File: src/rtl/uart_rx_fsm_pkg.sv
// Shared types and constants for the UART receive sequencer.
package uart_rx_pkg;

   typedef enum logic [2:0] {
      IDLE   = 3'd0,
      START  = 3'd1,
      DATA   = 3'd2,
      PARITY = 3'd3,
      STOP   = 3'd4,
      DONE   = 3'd5
   } state_e;

   localparam logic [5:0] PRESCALE_8  = 6'd8;
   localparam logic [5:0] PRESCALE_16 = 6'd16;
   localparam logic [5:0] PRESCALE_32 = 6'd32;

   localparam int CHK_OFFSET = 2;
   localparam int MID_HALF   = 1;

   function automatic logic prescale_legal(input logic [5:0] p);
      return (p == PRESCALE_8) || (p == PRESCALE_16) || (p == PRESCALE_32);
   endfunction

endpackage

File: src/rtl/uart_rx_fsm_if.sv
// Sequencer <-> receive datapath signal bundle; master is the sequencer side.
interface uart_rx_fsm_if #(parameter int BIT_CNT_W = 4);
   logic                 rx_in;
   logic                 par_en;
   logic [5:0]           prescale;
   logic [4:0]           edge_count;
   logic                 edge_count_done;
   logic                 strt_glitch;
   logic                 par_err;
   logic                 stp_err;
   logic                 edge_cnt_en;
   logic                 data_sample_en;
   logic                 deser_en;
   logic                 strt_chk_en;
   logic                 par_chk_en;
   logic                 stp_chk_en;
   logic [BIT_CNT_W-1:0] bit_count;
   logic                 data_valid;
   logic                 frame_err;

   modport master (
      input  rx_in, par_en, prescale, edge_count, edge_count_done,
             strt_glitch, par_err, stp_err,
      output edge_cnt_en, data_sample_en, deser_en, strt_chk_en, par_chk_en,
             stp_chk_en, bit_count, data_valid, frame_err
   );

   modport slave (
      output rx_in, par_en, prescale, edge_count, edge_count_done,
             strt_glitch, par_err, stp_err,
      input  edge_cnt_en, data_sample_en, deser_en, strt_chk_en, par_chk_en,
             stp_chk_en, bit_count, data_valid, frame_err
   );
endinterface

File: src/rtl/uart_rx_fsm_strobe_decode.sv
// Combinational strobe decode from registered state and the current edge position.
module uart_rx_strobe_decode
   import uart_rx_pkg::*;
(
   input  state_e     state,
   input  logic [4:0] edge_count,
   input  logic [5:0] prescale,
   output logic       edge_cnt_en,
   output logic       data_sample_en,
   output logic       deser_en,
   output logic       strt_chk_en,
   output logic       par_chk_en,
   output logic       stp_chk_en
);
   logic [5:0] half;
   logic [5:0] ec;
   logic       mid;
   logic       chk;

   assign half = prescale >> 1;
   assign ec   = {1'b0, edge_count};
   // ec+1 >= half is ec >= half-1 without underflow
   assign mid  = (ec + 6'(MID_HALF) >= half) && (ec <= half + 6'(MID_HALF));
   assign chk  = (ec == half + 6'(CHK_OFFSET));

   assign edge_cnt_en    = (state == START) || (state == DATA) ||
                           (state == PARITY) || (state == STOP);
   assign data_sample_en = edge_cnt_en && mid;
   assign strt_chk_en    = (state == START)  && chk;
   assign deser_en       = (state == DATA)   && chk;
   assign par_chk_en     = (state == PARITY) && chk;
   assign stp_chk_en     = (state == STOP)   && chk;
endmodule

File: src/rtl/uart_rx_fsm.sv
// UART receive sequencer: frame state, data bit index and sticky frame error flags.
module uart_rx_fsm
   import uart_rx_pkg::*;
#(
   parameter int DATA_WIDTH = 8,
   parameter int BIT_CNT_W  = 4
) (
   input logic          clk,
   input logic          reset,
   uart_rx_fsm_if.master bus
);
   state_e               state;
   logic [BIT_CNT_W-1:0] bit_count;
   logic                 par_flag;
   logic                 stp_flag;
   logic                 cnt_en, smp_en, dsr_en, strt_chk, par_chk, stp_chk;

   uart_rx_strobe_decode u_dec (
      .state          (state),
      .edge_count     (bus.edge_count),
      .prescale       (bus.prescale),
      .edge_cnt_en    (cnt_en),
      .data_sample_en (smp_en),
      .deser_en       (dsr_en),
      .strt_chk_en    (strt_chk),
      .par_chk_en     (par_chk),
      .stp_chk_en     (stp_chk)
   );

   assign bus.edge_cnt_en    = cnt_en;
   assign bus.data_sample_en = smp_en;
   assign bus.deser_en       = dsr_en;
   assign bus.strt_chk_en    = strt_chk;
   assign bus.par_chk_en     = par_chk;
   assign bus.stp_chk_en     = stp_chk;
   assign bus.bit_count      = bit_count;
   assign bus.data_valid     = (state == DONE) && !(par_flag || stp_flag);
   assign bus.frame_err      = (state == DONE) &&  (par_flag || stp_flag);

   always_ff @(posedge clk or posedge reset) begin
      if (reset) begin
         state     <= IDLE;
         bit_count <= '0;
         par_flag  <= 1'b0;
         stp_flag  <= 1'b0;
      end else begin
         case (state)
            IDLE:
               if (!bus.rx_in && prescale_legal(bus.prescale)) state <= START;
            START:
               // a failed start check wins even on the last edge of the bit
               if (strt_chk && bus.strt_glitch) begin
                  state <= IDLE;
               end else if (bus.edge_count_done) begin
                  state     <= DATA;
                  bit_count <= '0;
                  par_flag  <= 1'b0;
                  stp_flag  <= 1'b0;
               end
            DATA:
               if (bus.edge_count_done) begin
                  if (bit_count == BIT_CNT_W'(DATA_WIDTH - 1)) begin
                     bit_count <= '0;
                     state     <= bus.par_en ? PARITY : STOP;
                  end else begin
                     bit_count <= bit_count + 1'b1;
                  end
               end
            PARITY: begin
               if (par_chk) par_flag <= par_flag | bus.par_err;
               if (bus.edge_count_done) state <= STOP;
            end
            STOP: begin
               if (stp_chk) stp_flag <= stp_flag | bus.stp_err;
               if (bus.edge_count_done) state <= DONE;
            end
            DONE:
               state <= bus.rx_in ? IDLE : START;
            default:
               state <= IDLE;
         endcase
      end
   end
endmodule

File: src/flat_wrapper.sv
// flat-port wrapper written by rule: the top's interface ports become plain ports
module uart_rx_fsm_flat import uart_rx_pkg::*;
#(
   parameter int DATA_WIDTH = 8,
   parameter int BIT_CNT_W  = 4
)
  (clk, reset, bus_rx_in, bus_par_en, bus_prescale, bus_edge_count, bus_edge_count_done, bus_strt_glitch, bus_par_err, bus_stp_err, bus_edge_cnt_en, bus_data_sample_en, bus_deser_en, bus_strt_chk_en, bus_par_chk_en, bus_stp_chk_en, bus_bit_count, bus_data_valid, bus_frame_err);
  uart_rx_fsm_if #(.BIT_CNT_W(BIT_CNT_W)) bus_i ();
  input logic clk;
  input logic reset;
  input wire logic [$bits(bus_i.rx_in)-1:0] bus_rx_in;
  input wire logic [$bits(bus_i.par_en)-1:0] bus_par_en;
  input wire logic [$bits(bus_i.prescale)-1:0] bus_prescale;
  input wire logic [$bits(bus_i.edge_count)-1:0] bus_edge_count;
  input wire logic [$bits(bus_i.edge_count_done)-1:0] bus_edge_count_done;
  input wire logic [$bits(bus_i.strt_glitch)-1:0] bus_strt_glitch;
  input wire logic [$bits(bus_i.par_err)-1:0] bus_par_err;
  input wire logic [$bits(bus_i.stp_err)-1:0] bus_stp_err;
  output wire logic [$bits(bus_i.edge_cnt_en)-1:0] bus_edge_cnt_en;
  output wire logic [$bits(bus_i.data_sample_en)-1:0] bus_data_sample_en;
  output wire logic [$bits(bus_i.deser_en)-1:0] bus_deser_en;
  output wire logic [$bits(bus_i.strt_chk_en)-1:0] bus_strt_chk_en;
  output wire logic [$bits(bus_i.par_chk_en)-1:0] bus_par_chk_en;
  output wire logic [$bits(bus_i.stp_chk_en)-1:0] bus_stp_chk_en;
  output wire logic [$bits(bus_i.bit_count)-1:0] bus_bit_count;
  output wire logic [$bits(bus_i.data_valid)-1:0] bus_data_valid;
  output wire logic [$bits(bus_i.frame_err)-1:0] bus_frame_err;
  assign bus_i.rx_in = bus_rx_in;
  assign bus_i.par_en = bus_par_en;
  assign bus_i.prescale = bus_prescale;
  assign bus_i.edge_count = bus_edge_count;
  assign bus_i.edge_count_done = bus_edge_count_done;
  assign bus_i.strt_glitch = bus_strt_glitch;
  assign bus_i.par_err = bus_par_err;
  assign bus_i.stp_err = bus_stp_err;
  assign bus_edge_cnt_en = bus_i.edge_cnt_en;
  assign bus_data_sample_en = bus_i.data_sample_en;
  assign bus_deser_en = bus_i.deser_en;
  assign bus_strt_chk_en = bus_i.strt_chk_en;
  assign bus_par_chk_en = bus_i.par_chk_en;
  assign bus_stp_chk_en = bus_i.stp_chk_en;
  assign bus_bit_count = bus_i.bit_count;
  assign bus_data_valid = bus_i.data_valid;
  assign bus_frame_err = bus_i.frame_err;
  uart_rx_fsm #(.DATA_WIDTH(DATA_WIDTH), .BIT_CNT_W(BIT_CNT_W)) u_core (.clk(clk), .reset(reset), .bus(bus_i));
endmodule
File: config.mk
export PLATFORM = ihp-sg13g2
export DESIGN_NAME = uart_rx_fsm_flat
export DESIGN_NICKNAME = d
export VERILOG_FILES = /design/src/rtl/uart_rx_fsm_pkg.sv /design/src/rtl/uart_rx_fsm_if.sv /design/src/rtl/uart_rx_fsm_strobe_decode.sv /design/src/rtl/uart_rx_fsm.sv /design/src/flat_wrapper.sv
export SDC_FILE = /design/constraint.sdc
export NUM_CORES = 1
export LEC_CHECK = 0
export ABC_AREA = 1
export BUFFER_PORTS_ARGS = -buffer_cell sg13g2_buf_2
export CORE_MARGIN = 22
export CORE_UTILIZATION = 40
export DETAILED_ROUTE_END_ITERATION = 10
export PLACE_DENSITY = 0.74
export SETUP_SLACK_MARGIN = 0.1
export SYNTH_ARGS = -nofsm -noshare
export SYNTH_HDL_FRONTEND = slang
export SYNTH_SLANG_ARGS = --single-unit
export TNS_END_PERCENT = 10
File: constraint.sdc
create_clock -name clk -period 1.2 [get_ports clk]
set_clock_uncertainty 0.2 [all_clocks]
set_input_delay 0.06 -clock clk [delete_from_list [all_inputs] [get_ports clk]]
set_output_delay 0.06 -clock clk [all_outputs]
set_load 0.02 [all_outputs]
==> impl_results.md, run 1 <==
* Port Buf Inserts at 30
* Slew Limit Headroom at between 90% and 100%
* Status: complete, but fails checks
* Area leader, netlist: dfrbpq_1
* Net Count, Synth at 170
* Post-placement setup slack at -0.104 ns
* Placed cells at roughly 210
* Max Transition Viols Final at 0
* Routed WL per cell at 19.0 um
* Yosys top cell area share at a little over a quarter
* P_leak at 104 nW
* Post-DRT Antenna Nets at 0
* Hold Crit Class: input port to flop
* Setup ws final at -0.0645 ns
* Routed via count at 1183
* Clock transition at path regs at around 0.060 ns
* Crit end category: output pin
* Pin count of the biggest net entering global routing at 9
* Antenna Cells at 0
* CTS Sinks at 9
* Largest cells by area after synthesis: dfrbpq_1 27%, nand2_1 14%, nor2_1 9.9%, o21ai_1 7.9%, inv_1 6.8%
* CTS tree: built
* Syn avg cell area at 10.7 um^2
* Clock Path Buffers at 2
* Cell Pwr Density at between 600 and 700 nW/um^2
* Fmax at 791 MHz
* Final WL at 4.37 mm
* # nets final at 250
* Detailed placement HPWL at 3.55 mm
* I/O pin count at 31
* Setup TNS at -0.420 ns
* Cell Area, Placed at 2130 um^2
* Post-synthesis sequential area ratio at 27.4%
* Residual DRC at 0
* CP startpoint kind: flop
* CTS root buffer: buf_2
* Worst-path maximum fanout at 5
* Period utilization at 105%
* Total grt overflow at 0
* Min Hold Slack at 0.0392 ns
* Die X at 107 um
* Total power at 1.48 mW
* Row count at 16
* Max-fanout violation count at 0
* Worst Max-Slew Pin Slew at 0.221 ns
* RSZ-0062 raised after global routing: yes
* First-pass GRT wire length at ~7 mm
* Pre-antenna DRT Iters at 4
* Critical path arrival at 1.00 ns
* Starting Density at 42.3%
* Fill cells at 201
* Failing checks: setup timing
* DIE HEIGHT at 107 um
* TAP cells at 0
* Non-Filler Instances at 230
* Final core occ at a little under two thirds
* Post-synth cell types at 21
* Minimum clock period at 1.26 ns
* Ratio of cells with drive above 1 in the final layout at 30.9%
* Vias in the first global route at 1181
* Synth-to-Final Area Change at 50.2%
* 1st-iter DRT viols at 85
* Core ar. at 3800 um^2
* Finished Cell Area at 2420 um^2
* Clock insertion delay at the later pin of the skew report at 0.16 ns
* Number of antenna violations at the first check in global routing at 0
* CP Class: flop to output pin
* CTS H-tree depth at 1
* Max cap viols at 0
* Most frequent cells in the layout: 35 x buf_2, 35 x buf_1, 30 x nand2_1
* Ys Warns at 1
* Final hold vios at 0
* Yosys reg bits at 9
* Die footprint at 11500 um^2
* Post-Synthesis Cells at 151
* Final setup fails at 12
* CP Data Required Time at 0.94 ns
* Vias per inst at between 5 and 6
* Max VDD drop at 7.23 mV
* CTS buffer count at 3
* Synth Cell Area at 1610 um^2
* GRT Total Usage at 5.62%
* Gp weighted congestion at 0.488
==> report_power, final <==
group          total (mW)  switching (mW)  internal [mW]
registers           0.594          0.0662          0.528
logic               0.769           0.421          0.348
clock network       0.120          0.0679         0.0522
==> critical path, cell delays in order, from the launching register on <==
cell      delay (ns)
dfrbpq_2        0.23
buf_2           0.09
nor3_2          0.14
nor2_2          0.09
a22oi_1         0.08
o21ai_1         0.06
nor2_1          0.06
buf_2           0.10
==> cell families after synthesis <==
logic type,after synthesis,share of synthesized area [%]
and+or+nand+nor,88,44.8
DFF,9,27.4
buffers and inverters,22,7.67
xor gates and xnor gates,3,2.71
AOI/OAI and AO/OA,29,17.5
==> synthesized netlist by cell type <==
| cell | count |
|---|---|
| nand2_1 | 32 |
| nor2_1 | 22 |
| inv_1 | 20 |
| o21ai_1 | 14 |
| a21oi_1 | 10 |
| nand3_1 | 10 |
| dfrbpq_1 | 9 |
| nand2_2 | 6 |
| nand2b_1 | 5 |
| nor2b_1 | 5 |
| nor3_1 | 4 |
| xnor2_1 | 3 |
| a22oi_1 | 2 |
| inv_2 | 2 |
| a21o_1 | 1 |
| a21oi_2 | 1 |
| a221oi_1 | 1 |
| nand2b_2 | 1 |
| nand4_1 | 1 |
| nor2_2 | 1 |
| or2_1 | 1 |
==> final timing paths <==
check	startpoint	to	slack, ns	cells after the start
worst max-delay path	u_core.state[1]	bus_data_sample_en	-0.06	7
worst min-delay path	bus_rx_in	u_core.state[0]	0.04	5
worst max register to register	u_core.state[0]	u_core.bus.bit_count[1]	-0.06	8
worst min register to register	u_core.bus.bit_count[3]	u_core.bus.bit_count[3]	0.11	1
max in group asynchronous	reset	u_core.par_flag	0.21	4
min in group asynchronous	reset	u_core.stp_flag	0.31	3
==> state kept, by name, summed over array words and instances, names as in the netlist <==
name,cells
u_core.par_flag,1
u_core.bus.bit_count,4
u_core.state,3
u_core.stp_flag,1
==> cell type report <==
class,count,area [um^2],area share (%)
Clock buffer,3,27.2,1.13
Timing Repair Buffer,75,689,28.5
Clock inverter,1,5.44,0.225
Multi-Input combinational cell,120,1110,45.9
Sequential cell,9,450,18.6
Inverter,22,136,5.63
==> per-layer routing <==
metal   vias up  global-route usage, %  wire (um)
Metal1      648                      -          -
Metal2      499                   16.2       2600
Metal3       33                   7.51       1580
Metal4        3                      0        157
Metal5        -                      0         25
==> repair_timing <==
| item | 4_1_cts | 5_1_grt |
|---|---|---|
| endpoints found under the hold margin | 7 | 2 |
| setup buffers | 7 | 1 |
| resized for setup | 18 | 6 |
| cloned | 0 | 0 |
| endpoints found under the setup margin | 15 | 17 |
| pin swaps | 9 | 1 |
| hold buffers | 5 | 1 |
Power figures use the tool's default switching activity.
==> run 2: changes to the inputs <==
==> constraint.sdc (replaced) <==
create_clock -name clk -period 1.2 [get_ports clk]
set_clock_uncertainty 0.2 [all_clocks]
set_input_delay 0.12 -clock clk [delete_from_list [all_inputs] [get_ports clk]]
set_output_delay 0.12 -clock clk [all_outputs]
set_load 0.02 [all_outputs]
==> impl_results.md, run 2 (synthesis results as in run 1) <==
* CP startpoint kind: flop
* Routed WL per cell at 20.1 um (+5.6%)
* Top Registers: u_core.bus.bit_count x4, u_core.state x3
* Most common cell after layout, fill and taps aside: buf_1
* Pre-antenna DRT Iters at 4 (unchanged)
* GRT Total Usage at 5.94% (+0.32 points)
* Largest Register: u_core.bus.bit_count
* Reg area at 446 um^2 (-0.81%)
* Family with the most delay on the worst path: buffers and inverters
* Vias in the first global route at 1300 (+10%)
* Critical path arrival at 1.02 ns (+0.02 ns)
* Crit end category: output pin
* Routed via count at 1284 (+8.5%)
* CTS root buffer: buf_2
* Clock transition at path regs at 0.05 ns (about the same)
* 1st-iter DRT viols at 62 (-27%)
* Non-Filler Instances at 238 (+3.5%)
* TAP cells at 0 (unchanged)
* Residual DRC at 0 (unchanged)
* Status: complete, but fails checks
* Detailed placement HPWL at 3.69 mm (+3.9%)
* Most frequent cells in the layout: 44 x buf_1, 34 x buf_2, 29 x nand2_1
* Switching share of power at 37.5% (+0.079 points)
* Antenna Cells at 0 (unchanged)
* Gp weighted congestion at 0.488 (about the same)
* Period utilization at 112% (+6.4 points)
* Placed cells at 224 (+5.7%)
* Pin count of the biggest net entering global routing at 9 (unchanged)
* CTS buffer count at 3 (unchanged)
* Max Transition Viols Final at 0 (unchanged)
* Total power at 1.57 mW (+5.6%)
* Fmax at 746 MHz (-5.7%)
* RSZ-0062 raised after global routing: yes
* Final setup fails at 11 (-1)
* Min Hold Slack at 0.0175 ns (-0.0217 ns)
* Slew Limit Headroom at 92.0% (+0.78 points)
* Worst Max-Slew Pin Slew at 0.201 ns (-0.0196 ns)
* Vias per inst at 5.39 (+4.9%)
* Final WL at 4.77 mm (+9.3%)
* Number of antenna violations at the first check in global routing at 0 (unchanged)
* Power Internal at 978 uW (+5.4%)
* Core ar. at 3800 um^2 (unchanged)
* CP Class: flop to output pin
* CTS tree: built
* Max-fanout violation count at 0 (unchanged)
* Setup ws final at -0.141 ns (-0.0763 ns)
* DIE HEIGHT at 107 um (unchanged)
* Minimum clock period at 1.34 ns (+0.0763 ns)
* Post-DRT Antenna Nets at 0 (unchanged)
* WP buf/inv at 5 (+3)
* Max incr delay on CP at 0.20 ns (-0.03 ns)
* CP Cell Sequence: buf_1, nor3_2, buf_1, inv_1, buf_2, nor2_2, buf_8
* Setup TNS at -0.775 ns (-0.355 ns)
* Seq pwr share at 36.7% (-3.4 points)
* Final core occ at 66.0% (+2.4 points)
* NetSw at 587 uW (+5.8%)
* Final hold vios at 0 (unchanged)
* Synth-to-Final Area Change at 55.9%
* I/O pin count at 31 (unchanged)
* Clock Path Buffers at 2 (unchanged)
* Most used cell, CP: buf_1
* Total grt overflow at 0 (unchanged)
* # nets final at 258 (+3.2%)
* Clk pwr share at 7.6% (-0.5 points)
* Footprint of the multi-input gates at 1130 um^2 (+2.0%)
* Die footprint at 11500 um^2 (unchanged)
* First-pass GRT wire length at 7.57 mm (+7.9%)
* Combinational power share at 55.7% (+3.9 points)
* Flop2flop setup slack at -0.10 ns (-0.04 ns)
* Worst-path maximum fanout at 3 (-2)
* Cell Pwr Density at 624 nW/um^2 (+1.7%)
* Row count at 16 (unchanged)
* Hold Crit Class: input port to flop
* CP max-delay cell: dfrbpq_2
* Max cap viols at 0 (unchanged)
* CTS Sinks at 9 (unchanged)
* Clock insertion delay at the later pin of the skew report at 0.16 ns (about the same)
* Failing checks: setup timing
* Ratio of cells with drive above 1 in the final layout at 31.5% (+0.64 points)
* Fill cells at 200 (-0.50%)
* Die X at 107 um (unchanged)
* Starting Density at 42.3% (unchanged)
* P_leak at 98.5 nW (-5.6%)
* Port Buf Inserts at 30 (unchanged)
* Max VDD drop at 3.92 mV (-46%)
* Largest register FFs at 4 (unchanged)
* CTS H-tree depth at 1 (unchanged)
* CP Data Required Time at 0.88 ns (-0.06 ns)
run 2: cell types whose count changed in the layout (fill, tap and decap cells not counted), moves of 2 or more:
cell / delta
dfrbpq_1: +2
inv_1: +3
nor2_2: +3
buf_8: +4
inv_2: -2
dlygate4sd3_1: -5
buf_1: +9
dfrbpq_2: -2
nor2_1: -3
run 2: final cells by class:
type	count	area share, %
clock buffer	3	1.08
sequential	9	17.8
timing repair buffer	83	30.8
clock inverter	1	0.217
inverter	22	5.06
multi-input combinational	120	45.0
run 2: metrics by stage:
| step | cell area (um^2) | worst slack (ns) |
|---|---|---|
| floorplan | 1620 | -0.00933 |
| global placement | 2210 | -0.149 |
| detailed placement | 2210 | -0.202 |
| CTS | 2380 | -0.103 |
| global route | 2510 | -0.208 |
| finish | 2510 | -0.141 |
run 2: timing repair:
item                       4_1_cts  5_1_grt
setup buffers                    5        4
hold endpoints to repair         0        2
hold buffers                     0        1
gates resized for setup         20       13
setup endpoints to repair       17       17
pin swaps                       10        9
run 2: power groups by stage:
stage,Sequential (mW),Clock [mW],Combinational [mW]
3_3_place_gp,0.565,0,0.675
6_report,0.574,0.119,0.872
2_1_floorplan,0.579,0,0.396
3_5_place_dp,0.569,0,0.696
4_1_cts,0.568,0.120,0.782
5_1_grt,0.580,0.135,0.964
run 2: worst paths after layout:
check / startpoint / end / cells past startpoint
worst min-delay path: bus_stp_err / u_core.stp_flag / 4
worst min register to register: u_core.bus.bit_count[3] / u_core.bus.bit_count[3] / 1
worst max-delay path: u_core.state[0] / bus_deser_en / 7
min in group asynchronous: reset / u_core.state[2] / 2
max in group asynchronous: reset / u_core.stp_flag / 3
worst max register to register: u_core.state[0] / u_core.state[2] / 10
run 2: layer usage:
| metal | track usage (%) | wire length, um | up-vias |
|---|---|---|---|
| Metal3 | 8.09 | 1740 | 63 |
| Metal2 | 16.6 | 2700 | 554 |
| Metal5 | 0 | 0 | - |
| Metal1 | - | - | 667 |
| Metal4 | 0.307 | 332 | 0 |
run 2: worst min-delay path, stage by stage:
cell	delay, ns
buf_2	0.06
nor2b_1	0.07
o21ai_1	0.08
inv_1	0.03
==> run 3: changes to the inputs <==
- CORE_AREA: unset -> 22 22 85 88
- CORE_MARGIN: 22 -> unset
- CORE_UTILIZATION: 40 -> unset
- DIE_AREA: unset -> 0 0 107 110
- PLACE_DENSITY: 0.74 -> 0.76
==> impl_results.md, run 3 (synthesis results as in run 1) <==
* Flop2flop setup slack at -0.16 ns (-0.06 ns)
* Slew Limit Headroom at 91.0% (-0.93 points)
* Gp weighted congestion at 0.486 (-0.45%)
* Max Transition Viols Final at 0 (unchanged)
* Number of antenna violations at the first check in global routing at 0 (unchanged)
* Worst-path maximum fanout at 4 (+1)
* Core ar. at 4040 um^2 (+6.3%)
* RSZ-0062 raised after global routing: yes
* Post-DRT Antenna Nets at 0 (unchanged)
* Worst Hold Depth at 4 (unchanged)
* Top Registers: u_core.bus.bit_count x4, u_core.state x3
* Clock insertion delay at the later pin of the skew report at 0.16 ns (about the same)
* Max cap viols at 0 (unchanged)
* Fill cells at 211 (+5.5%)
* CP Data Required Time at 1.04 ns (+0.16 ns)
* Clock transition at path regs at 0.06 ns (about the same)
* Vias in the first global route at 1276 (-1.8%)
* Starting Density at 39.8% (-2.5 points)
* Detailed placement HPWL at 3.64 mm (-1.3%)
* Largest Register: u_core.bus.bit_count
* Die footprint at 11800 um^2 (+2.0%)
* CTS H-tree depth at 1 (unchanged)
* Largest register FFs at 4 (unchanged)
* CTS Sinks at 9 (unchanged)
* Reg area at 446 um^2 (unchanged)
* Non-Filler Instances at 247 (+3.8%)
* Synth-to-Final Area Change at 61.3%
* Port Buf Inserts at 30 (unchanged)
* Setup ws final at -0.204 ns (-0.0635 ns)
* Placed cells at 221 (-1.3%)
* Max VDD drop at 7.75 mV (+98%)
* Min Hold Slack at 0.00575 ns (-0.0117 ns)
* Pin count of the biggest net entering global routing at 9 (unchanged)
* CTS root buffer: buf_2
* Routed via count at 1425 (+11%)
* Most frequent cells in the layout: 50 x buf_1, 37 x buf_2, 29 x nand2_1
* Pre-antenna DRT Iters at 4 (unchanged)
* CTS buffer count at 3 (unchanged)
* # nets final at 267 (+3.5%)
* Routed WL per cell at 22.3 um (+11%)
* Die X at 107 um (-0.40%)
* GRT Total Usage at 6.04% (+0.10 points)
* Footprint of the multi-input gates at 1120 um^2 (-0.96%)
* 1st-iter DRT viols at 99 (+60%)
* Fmax at 712 MHz (-4.5%)
* Period utilization at 117% (+5.3 points)
* Cell Pwr Density at 620 nW/um^2 (-0.62%)
* Minimum clock period at 1.40 ns (+0.0635 ns)
* Most common cell after layout, fill and taps aside: buf_1
* Failing checks: setup timing
* Metal2 WL at 3.15 mm (+17%)
* Vias per inst at 5.77 (+6.9%)
* Row count at 17 (+1)
* Ratio of cells with drive above 1 in the final layout at 32.0% (+0.47 points)
* Max-fanout violation count at 0 (unchanged)
* Cell Area, Placed at 2190 um^2 (-0.90%)
* Final WL at 5.50 mm (+15%)
* WL Metal3 at 1.87 mm (+7.4%)
* Setup TNS at -1.69 ns (-0.919 ns)
* Critical path arrival at 1.25 ns (+0.23 ns)
* Status: complete, but fails checks
* Crit end category: flop
* Antenna Cells at 0 (unchanged)
* CTS tree: built
* First-pass GRT wire length at 7.77 mm (+2.6%)
* Reg2Reg Depth at 9 (-1)
* DIE HEIGHT at 110 um (+2.4%)
* TAP cells at 0 (unchanged)
* Clock Path Buffers at 2 (unchanged)
* Total grt overflow at 0 (unchanged)
* Total power at 1.61 mW (+2.8%)
* Hold Crit Class: input port to flop
* P_leak at 109 nW (+11%)
* Final hold vios at 0 (unchanged)
* DR WL Metal4 at 475 um (+43%)
* Finished Cell Area at 2600 um^2 (+3.5%)
* CP startpoint kind: input port
* Final setup fails at 17 (+6)
* Residual DRC at 0 (unchanged)
* I/O pin count at 31 (unchanged)
* Worst Max-Slew Pin Slew at 0.225 ns (+0.0233 ns)
* CP Class: input port to flop
-- run 3: cell count changes in the layout (fill, tap and decap cells not counted), sizes merged --
cell / delta
buf: +9
-- run 3: critical path: stages --
cell	delay (ns)
buf_8	0.06
nand2_2	0.07
nand2_2	0.04
nand2_2	0.07
buf_1	0.09
xnor2_1	0.10
nor2_2	0.07
nand2_2	0.07
buf_1	0.08
o21ai_1	0.13
nand2_1	0.09
nand2_2	0.06
nand2_2	0.07
nand2_1	0.06
nand2_1	0.07
-- run 3: metal layers --
layer	track usage (%)	up-vias	share of wire [%]
Metal5	0	-	0
Metal1	-	682	-
Metal3	7.74	91	34
Metal4	0	0	8.6
Metal2	17.5	652	57
-- run 3: metrics by stage --
| stage | util, % | setup slack (ns) |
|---|---|---|
| 6_report | 64.3 | -0.204 |
| 5_1_grt | 64.3 | -0.250 |
| 4_1_cts | 61.5 | -0.0989 |
| 3_5_place_dp | 54.2 | -0.178 |
| 3_3_place_gp | 54.2 | -0.151 |
| 2_1_floorplan | - | -0.00933 |
-- run 3: power by group --
group	internal, mW	switching, mW
registers	0.522	0.0440
clock network	0.0523	0.0718
logic	0.411	0.508
-- run 3: path summary, 6_finish.rpt --
check / from / end
min in group asynchronous: reset / u_core.bus.bit_count[2]
worst min-delay path: bus_edge_count_done / u_core.stp_flag
worst max-delay path: bus_prescale[3] / u_core.state[0]
max in group asynchronous: reset / u_core.stp_flag
worst max register to register: u_core.state[0] / u_core.state[0]
worst min register to register: u_core.bus.bit_count[3] / u_core.bus.bit_count[3]
-- run 3: timing repair --
item                                   CTS  global route
cloned                                   0             0
pin swaps                               17            14
setup endpoints to repair               17            17
gates resized for setup                 26            11
setup buffers                           14             7
hold buffers                             1             0
endpoints found under the hold margin    1             0
-- run 3: area by class of cell --
| type | instances | share of cell area (%) |
|---|---|---|
| multi-input combinational | 120 | 43.1 |
| timing repair buffer | 92 | 33.3 |
| sequential | 9 | 17.2 |
| inverter | 22 | 5.10 |
| clock buffer | 3 | 1.05 |
| clock inverter | 1 | 0.210 |
